## src/rtl/ray_dir_normalize_if.sv

```systemverilog
// Handshake and data bundle between the squaring stage, the normalizer and its consumer.
interface ray_dir_normalize_if #(
    parameter int unsigned WIDTH = 32
);
    logic             valid_in;
    logic             ready_out;
    logic [WIDTH-1:0] dir_x;
    logic [WIDTH-1:0] dir_y;
    logic [WIDTH-1:0] dir_z;
    logic [WIDTH-1:0] sq_x;
    logic [WIDTH-1:0] sq_y;
    logic [WIDTH-1:0] sq_z;
    logic             valid_out;
    logic [WIDTH-1:0] norm_x;
    logic [WIDTH-1:0] norm_y;
    logic [WIDTH-1:0] norm_z;
    logic [WIDTH-1:0] len_out;
    logic             zero_err;

    modport master (
        output valid_in, dir_x, dir_y, dir_z, sq_x, sq_y, sq_z,
        input  ready_out, valid_out, norm_x, norm_y, norm_z, len_out, zero_err
    );

    modport slave (
        input  valid_in, dir_x, dir_y, dir_z, sq_x, sq_y, sq_z,
        output ready_out, valid_out, norm_x, norm_y, norm_z, len_out, zero_err
    );
endinterface

```

## src/rtl/ray_dir_normalize.sv

```systemverilog
// Ray direction normalizer: sum of squares, bit-serial square root, then three
// bit-serial restoring divides by the length. Fixed latency, one op in flight.
module ray_dir_normalize #(
    parameter int unsigned WIDTH  = 32,
    parameter int unsigned Q_BITS = 16
) (
    input logic              clk,
    input logic              reset,
    ray_dir_normalize_if.slave bus
);
    localparam int unsigned SQRT_ITERS = (WIDTH + Q_BITS + 3) / 2;
    localparam int unsigned SW   = WIDTH + 2;
    localparam int unsigned RW   = 2 * SQRT_ITERS;
    localparam int unsigned REMW = SQRT_ITERS + 2;
    localparam int unsigned DRW  = SQRT_ITERS + 1;
    localparam int unsigned CW   = ((SQRT_ITERS > WIDTH) ? SQRT_ITERS : WIDTH) + 1;
    localparam int unsigned CNTW = $clog2(CW);
    localparam logic [WIDTH-1:0] ONE     = WIDTH'(1) << Q_BITS;
    localparam logic [WIDTH-1:0] LEN_MAX = {1'b0, {(WIDTH-1){1'b1}}};

    typedef enum logic [2:0] {IDLE, SUM, SQRT, DIV, DONE} state_t;

    state_t state, state_next;
    logic   load_c, sum_c, sqrt_c, div_c, done_c;
    logic   sqrt_last_c, div_last_c;

    logic [CNTW-1:0]       cnt;
    logic [WIDTH-1:0]      sq_r   [3];
    logic [WIDTH-1:0]      mag_r  [3];
    logic [2:0]            neg_r;
    logic [RW-1:0]         rad_r;
    logic [REMW-1:0]       srem_r;
    logic [SQRT_ITERS-1:0] root_r;
    logic                  zero_r;
    logic [DRW-1:0]        drem_r [3];
    logic [WIDTH-1:0]      dlo_r  [3];
    logic [WIDTH-1:0]      quo_r  [3];
    logic [2:0]            ovf_r;

    logic [SW-1:0]         sum_sq_c;
    logic [REMW-1:0]       srem_sh_c, trial_c, srem_nxt_c;
    logic [SQRT_ITERS-1:0] root_nxt_c;
    logic [DRW-1:0]        drem_sh_c  [3];
    logic [DRW-1:0]        drem_nxt_c [3];
    logic [2:0]            dbit_c;

    function automatic logic [WIDTH-1:0] abs_mag(input logic [WIDTH-1:0] v);
        return v[WIDTH-1] ? WIDTH'(-v) : v;
    endfunction

    // Clamp the quotient to ONE, then restore the sign (truncation toward zero).
    function automatic logic [WIDTH-1:0] signed_norm(input logic [WIDTH-1:0] q,
                                                     input logic ovf, input logic neg);
        logic [WIDTH-1:0] m;
        m = (ovf || (q > ONE)) ? ONE : q;
        return neg ? WIDTH'(-m) : m;
    endfunction

    function automatic logic [WIDTH-1:0] sat_len(input logic [SQRT_ITERS-1:0] r);
        return (CW'(r) > CW'(LEN_MAX)) ? LEN_MAX : WIDTH'(r);
    endfunction

    assign sqrt_last_c = (cnt == CNTW'(SQRT_ITERS - 1));
    assign div_last_c  = (cnt == CNTW'(WIDTH - 1));

    // State register
    always_ff @(posedge clk) begin
        if (!reset) state <= IDLE;
        else        state <= state_next;
    end

    // Next-state logic
    always_comb begin
        state_next = state;
        case (state)
            IDLE:    if (bus.valid_in) state_next = SUM;
            SUM:     state_next = SQRT;
            SQRT:    if (sqrt_last_c) state_next = DIV;
            DIV:     if (div_last_c) state_next = DONE;
            DONE:    state_next = IDLE;
            default: state_next = IDLE;
        endcase
    end

    // Per-state datapath strobes
    always_comb begin
        load_c = 1'b0;
        sum_c  = 1'b0;
        sqrt_c = 1'b0;
        div_c  = 1'b0;
        done_c = 1'b0;
        case (state)
            IDLE:    load_c = bus.valid_in;
            SUM:     sum_c  = 1'b1;
            SQRT:    sqrt_c = 1'b1;
            DIV:     div_c  = 1'b1;
            DONE:    done_c = 1'b1;
            default: ;
        endcase
    end

    // One root bit per cycle: bring down two radicand bits, try (root<<2)|1.
    always_comb begin
        sum_sq_c   = SW'(sq_r[0]) + SW'(sq_r[1]) + SW'(sq_r[2]);
        srem_sh_c  = REMW'({srem_r, rad_r[RW-1 -: 2]});
        trial_c    = REMW'({root_r, 2'b01});
        srem_nxt_c = srem_sh_c;
        root_nxt_c = SQRT_ITERS'({root_r, 1'b0});
        if (srem_sh_c >= trial_c) begin
            srem_nxt_c = srem_sh_c - trial_c;
            root_nxt_c = SQRT_ITERS'({root_r, 1'b1});
        end
    end

    // One quotient bit per cycle per lane, all lanes share the divisor root_r.
    always_comb begin
        for (int i = 0; i < 3; i++) begin
            drem_sh_c[i]  = DRW'({drem_r[i], dlo_r[i][WIDTH-1]});
            dbit_c[i]     = (drem_sh_c[i] >= DRW'(root_r));
            drem_nxt_c[i] = dbit_c[i] ? drem_sh_c[i] - DRW'(root_r) : drem_sh_c[i];
        end
    end

    always_ff @(posedge clk) begin
        if (!reset) begin
            bus.ready_out <= 1'b1;
            bus.valid_out <= 1'b0;
            bus.norm_x    <= '0;
            bus.norm_y    <= '0;
            bus.norm_z    <= '0;
            bus.len_out   <= '0;
            bus.zero_err  <= 1'b0;
            cnt    <= '0;
            neg_r  <= '0;
            rad_r  <= '0;
            srem_r <= '0;
            root_r <= '0;
            zero_r <= 1'b0;
            ovf_r  <= '0;
            for (int i = 0; i < 3; i++) begin
                sq_r[i]   <= '0;
                mag_r[i]  <= '0;
                drem_r[i] <= '0;
                dlo_r[i]  <= '0;
                quo_r[i]  <= '0;
            end
        end else begin
            bus.ready_out <= (state_next == IDLE);
            bus.valid_out <= done_c;

            if (load_c) begin
                sq_r[0]  <= bus.sq_x;
                sq_r[1]  <= bus.sq_y;
                sq_r[2]  <= bus.sq_z;
                mag_r[0] <= abs_mag(bus.dir_x);
                mag_r[1] <= abs_mag(bus.dir_y);
                mag_r[2] <= abs_mag(bus.dir_z);
                neg_r    <= {bus.dir_z[WIDTH-1], bus.dir_y[WIDTH-1], bus.dir_x[WIDTH-1]};
            end

            if (sum_c) begin
                rad_r  <= RW'(sum_sq_c) << Q_BITS;
                srem_r <= '0;
                root_r <= '0;
                cnt    <= '0;
                zero_r <= (sum_sq_c == '0);
            end

            if (sqrt_c) begin
                rad_r  <= rad_r << 2;
                srem_r <= srem_nxt_c;
                root_r <= root_nxt_c;
                cnt    <= sqrt_last_c ? '0 : cnt + CNTW'(1);
                // Preload the high dividend part; if it already reaches L the quotient exceeds ONE.
                if (sqrt_last_c) begin
                    for (int i = 0; i < 3; i++) begin
                        drem_r[i] <= DRW'(mag_r[i] >> Q_BITS);
                        dlo_r[i]  <= mag_r[i] << Q_BITS;
                        quo_r[i]  <= '0;
                        ovf_r[i]  <= (CW'(mag_r[i] >> Q_BITS) >= CW'(root_nxt_c));
                    end
                end
            end

            if (div_c) begin
                cnt <= cnt + CNTW'(1);
                for (int i = 0; i < 3; i++) begin
                    drem_r[i] <= drem_nxt_c[i];
                    dlo_r[i]  <= dlo_r[i] << 1;
                    quo_r[i]  <= WIDTH'({quo_r[i], dbit_c[i]});
                end
            end

            // Zero vector masks the divide-by-zero quotients entirely.
            if (done_c) begin
                bus.zero_err <= zero_r;
                bus.len_out  <= zero_r ? '0 : sat_len(root_r);
                bus.norm_x   <= zero_r ? '0 : signed_norm(quo_r[0], ovf_r[0], neg_r[0]);
                bus.norm_y   <= zero_r ? '0 : signed_norm(quo_r[1], ovf_r[1], neg_r[1]);
                bus.norm_z   <= zero_r ? '0 : signed_norm(quo_r[2], ovf_r[2], neg_r[2]);
            end
        end
    end
endmodule

```

## src/flat_wrapper.sv

```systemverilog
// flat-port wrapper written by rule: the top's interface ports become plain ports
module ray_dir_normalize_flat 
#(
    parameter int unsigned WIDTH  = 32,
    parameter int unsigned Q_BITS = 16
)
  (clk, reset, bus_valid_in, bus_dir_x, bus_dir_y, bus_dir_z, bus_sq_x, bus_sq_y, bus_sq_z, bus_ready_out, bus_valid_out, bus_norm_x, bus_norm_y, bus_norm_z, bus_len_out, bus_zero_err);
  ray_dir_normalize_if #(.WIDTH(WIDTH)) bus_i ();
  input logic clk;
  input logic reset;
  input wire logic [$bits(bus_i.valid_in)-1:0] bus_valid_in;
  input wire logic [$bits(bus_i.dir_x)-1:0] bus_dir_x;
  input wire logic [$bits(bus_i.dir_y)-1:0] bus_dir_y;
  input wire logic [$bits(bus_i.dir_z)-1:0] bus_dir_z;
  input wire logic [$bits(bus_i.sq_x)-1:0] bus_sq_x;
  input wire logic [$bits(bus_i.sq_y)-1:0] bus_sq_y;
  input wire logic [$bits(bus_i.sq_z)-1:0] bus_sq_z;
  output wire logic [$bits(bus_i.ready_out)-1:0] bus_ready_out;
  output wire logic [$bits(bus_i.valid_out)-1:0] bus_valid_out;
  output wire logic [$bits(bus_i.norm_x)-1:0] bus_norm_x;
  output wire logic [$bits(bus_i.norm_y)-1:0] bus_norm_y;
  output wire logic [$bits(bus_i.norm_z)-1:0] bus_norm_z;
  output wire logic [$bits(bus_i.len_out)-1:0] bus_len_out;
  output wire logic [$bits(bus_i.zero_err)-1:0] bus_zero_err;
  assign bus_i.valid_in = bus_valid_in;
  assign bus_i.dir_x = bus_dir_x;
  assign bus_i.dir_y = bus_dir_y;
  assign bus_i.dir_z = bus_dir_z;
  assign bus_i.sq_x = bus_sq_x;
  assign bus_i.sq_y = bus_sq_y;
  assign bus_i.sq_z = bus_sq_z;
  assign bus_ready_out = bus_i.ready_out;
  assign bus_valid_out = bus_i.valid_out;
  assign bus_norm_x = bus_i.norm_x;
  assign bus_norm_y = bus_i.norm_y;
  assign bus_norm_z = bus_i.norm_z;
  assign bus_len_out = bus_i.len_out;
  assign bus_zero_err = bus_i.zero_err;
  ray_dir_normalize #(.WIDTH(WIDTH), .Q_BITS(Q_BITS)) u_core (.clk(clk), .reset(reset), .bus(bus_i));
endmodule
```

## config.mk

```make
export PLATFORM = asap7
export DESIGN_NAME = ray_dir_normalize_flat
export DESIGN_NICKNAME = d
export VERILOG_FILES = /design/src/rtl/ray_dir_normalize_if.sv /design/src/rtl/ray_dir_normalize.sv /design/src/flat_wrapper.sv
export SDC_FILE = /design/constraint.sdc
export NUM_CORES = 2
export LEC_CHECK = 0
export BUFFER_PORTS_ARGS = -buffer_cell BUFx2_ASAP7_75t_R
export CAP_MARGIN = 20
export CORE_MARGIN = 1
export CORE_UTILIZATION = 50
export CORNER = TC
export CTS_CLUSTER_SIZE = 8
export DETAILED_ROUTE_END_ITERATION = 16
export HOLD_SLACK_MARGIN = 2.0
export PLACE_DENSITY = 0.73
export SKIP_LAST_GASP = 1
export SYNTH_ARGS = -nofsm -noshare
export SYNTH_HDL_FRONTEND = slang
export SYNTH_SLANG_ARGS = --single-unit
```

## constraint.sdc

```tcl
# times in ps, capacitances in fF
create_clock -name clk -period 666 [get_ports clk]
set_clock_uncertainty 5 [all_clocks]
set_input_delay 33.3 -clock clk [delete_from_list [all_inputs] [get_ports clk]]
set_output_delay 33.3 -clock clk [all_outputs]
set_load 5 [all_outputs]
```

==> results.md <==
* Setup CP Type: reg2reg
* Max-slew violation count at 0
* Clock Power Share at 0.289
* DIE WIDTH at 35.8 um
* Pin count of the biggest net entering global routing at 119
* Cell Area, Synth at 572 um^2
* Min cycle time layout at 693 ps
* Final Hold Fails at 0
* Flop pwr share at 0.274
* Clock Pin Slew Worst Setup and Hold Paths at 11 ps
* Drt first-iter violations at 1031
* Combinational group share of total power at 0.437
* Setup TNS at -27.1 ps
* Ratio of cells with drive above 1 in the final layout at 0.543
* Leakage power at 0.662 uW
* Internal power at 3200 uW
* Failing checks: setup timing
* Num CTS Buffers at 84
* Switching share of power at 0.305
* Finished Core Util at 0.590
* IO buf count at 318
* RSZ-0062 raised after global routing: yes
* Status: finished, violations left
* Hold depth at 6
* Worst Path Arrival at 773 ps
* TritonRoute pass-1 iters at 4
* Final setup violation count at 1
* Crit end category: flop
* Max-Cap Viols at 0
* Synth-to-Final Area Change at 17.7%
* FP Rows at 125
* Ys Warns at 1
* Max Fclk at 1440 MHz
* Clk sinks at 593
* Vias per std cell at 7.82
* Residual DRC at 0
* H-tree level count at 3
* Largest area contributor in the netlist: DFFHQNx1
* Vias in the first global route at 40600
* GPL Wtd Cong at 0.592
* Core ar. at 0.00114 mm^2
* Crit share post-route at 1.04
* Most frequent cells after synthesis: DFFHQNx1 (593), XNOR2x2 (362), BUFx2 (361)
* Final WS setup at -27.1 ps
* FF-to-FF path depth at 18
* Syn_area_per_cell at 0.132 um^2
* Clock Latency Late Sink at 110 ps
* Post-route cell area at 674 um^2
* VDD IR-drop max at 6050 uV
* N_diodes at 0
* Root Buffer: BUFx8
* WL per Instance at 2.42 um
* Placed cell area at 593 um^2
* Ys async rst share at 0
* Synth top area cells: DFFHQNx1 (30%), XNOR2x2 (10%), OAI22x1 (5.2%)
* CTS tree: done
* Mapped Cells at 4348
* NetSw at 1410 uW
* Via count at 43600
* PD cells at 6850 mW/mm^2
* Total GRT Usage at 0.124
* Die boundary height at 35.8 um
* Critical-path maximum fanout at 3
* Routed Antenna Nets at 0
* Initial core utilization at 0.502
* Top-area cell type share of the netlist area at 0.302
* Count leader, synth: DFFHQNx1
* First-pass GRT wire length at 20800 um
* Detailed Place HPWL at 8870 um
* Post-synth cell types at 44
* Relative slew slack at 0.127
* Worst hold path type: in2reg
* GRT overflow at 0
* #FFs+latches synth at 593
* Least-Margin Pin Slew at 279 ps
* Sequential fraction of the synthesis area at 0.302
* Critical path startpoint category: flop
* Die area at 0.00128 mm^2
* Post-synth top flop: DFFHQNx1
* Max clock buf depth at 3
* Total Wirelength at 13500 um
* Crit path required time at 746 ps
* IO Pins at 326
* Final nets at 5451
## registers in the layout (all words and copies together) (netlist names), 3 cells and up
name and count:
u_core.bus.norm_y 18, u_core.bus.len_out 25, u_core.srem_r 25, u_core.sq_r 96
u_core.dlo_r 48, u_core.state 3, u_core.mag_r 96, u_core.bus.norm_z 18
u_core.rad_r 34, u_core.quo_r 96, u_core.ovf_r 3, u_core.root_r 25
u_core.neg_r 3, u_core.drem_r 75, u_core.cnt 6, u_core.bus.norm_x 18
## final cells by class
type / count / area [um^2]
Inverter: 271 / 12.0
Tap cell: 313 / 9.13
Sequential cell: 593 / 173
Clock inverter: 7 / 2.32
Tie cell: 7 / 0.306
Clock buffer: 94 / 26.4
Multi-Input combinational cell: 3120 / 361
Fill cell: 5357 / 467
Timing Repair Buffer: 1172 / 89.6
## worst max-delay path, cell delays in order (launching register included)
cell	delay, ps
DFFHQNx1	55
NOR2x1	20
FAx1	80
FAx1	44
INVx1	17
MAJx2	31
MAJx2	32
MAJx2	32
OR4x1	42
AO211x2	27
AO21x1	24
OA211x2	38
OAI21x1	20
XOR2x1	27
AND5x1	38
AND5x1	37
AND5x1	37
AND5x1	37
AO33x2	29
## final timing paths
check	from	endpoint	slack, ps
worst max register to register	u_core.sq_r[0][32]$_SDFFCE_PN0P_	u_core.zero_r$_SDFFE_PN0P_	-27
worst max-delay path	u_core.sq_r[0][32]$_SDFFCE_PN0P_	u_core.zero_r$_SDFFE_PN0P_	-27
worst min register to register	u_core.quo_r[0][24]$_SDFFCE_PN0P_	u_core.quo_r[0][25]$_SDFFCE_PN0P_	43
worst min-delay path	bus_dir_y[26]	u_core.mag_r[0][58]$_SDFFCE_PN0P_	12
## per-stage QoR
| stage | hold WS [ps] | total power (uW) | std cells | setup slack (ps) |
|---|---|---|---|---|
| 2_1_floorplan | 38.7 | 3330 | 4354 | -40.9 |
| 3_3_place_gp | 46.7 | 3200 | 4768 | -43.4 |
| 3_5_place_dp | 47.1 | 3220 | 4768 | -45.9 |
| 4_1_cts | 2.21 | 4440 | 5561 | -41.0 |
| 5_1_grt | 3.92 | 5100 | 5577 | -48.5 |
| 6_report | 12.0 | 4610 | 5577 | -27.1 |
## layout by cell type (no fill, tap or decap), types with 6 or more instances in the layout
master and n:
INVx1 267, OAI22x1 205, BUFx2 1017, MAJx2 136
OA31x2 7, AND3x1 103, OAI21x1 75, BUFx3 141
AO21x1 228, OR4x1 38, AO22x1 19, AOI21x1 45
AO221x1 30, AO31x2 6, OA211x2 208, FAx1 7
NOR2x1 121, XOR2x2 131, AO32x1 86, OR3x1 116
BUFx8 9, DFFHQNx1 592, BUFx6f 18, AND5x1 23
AND2x2 284, OR2x2 145, AND4x1 50, TIELOx1 7
OA21x2 208, BUFx16f 75, XNOR2x2 362, AOI211x1 28
OA22x2 68, AO211x2 13, NOR3x1 9, OR5x1 14
NAND2x1 320, AOI22x1 13
## timing repair
item,4_1_cts,5_1_grt
pin swaps,2,22
endpoints found under the hold margin,194,0
cloned,0,1
setup endpoints to repair,1,10
hold buffers,690,0
resized for setup,0,9
setup buffers,2,15
## power groups by stage
| stage | clock, uW | sequential [uW] | combinational (uW) |
|---|---|---|---|
| after global routing | 1380 | 1290 | 2430 |
| after detailed placement | 0 | 1290 | 1930 |
| after floorplan | 0 | 1280 | 2060 |
| final | 1330 | 1260 | 2010 |
| after CTS | 1340 | 1250 | 1840 |
| after global placement | 0 | 1290 | 1910 |
## routing by layer
layer,vias to the layer above,routed length (um),GRT usage,share of wire
M1,16900,-,-,-
M2,23900,4890,0.272,0.36
M3,2369,7020,0.272,0.52
M4,424,1110,0.0240,0.082
M5,0,460,0.0282,0.034
M6,0,0,0,0
M7,-,0,0,0
## kinds of logic (layout without fill, tap and decap cells)
group                      count (synthesis)  in the layout  synth area share
AOI/OAI and AO/OA                       1250           1250             0.264
other                                      1              7         0.0000764
buffers and inverters                    634           1544            0.0672
DFF                                      593            593             0.302
and+or+nand+nor                         1232           1232             0.194
adders and majority gates                143            143            0.0337
xor gates and xnor gates                 495            495             0.139
No activity file was read; power rests on OpenSTA's default activity.
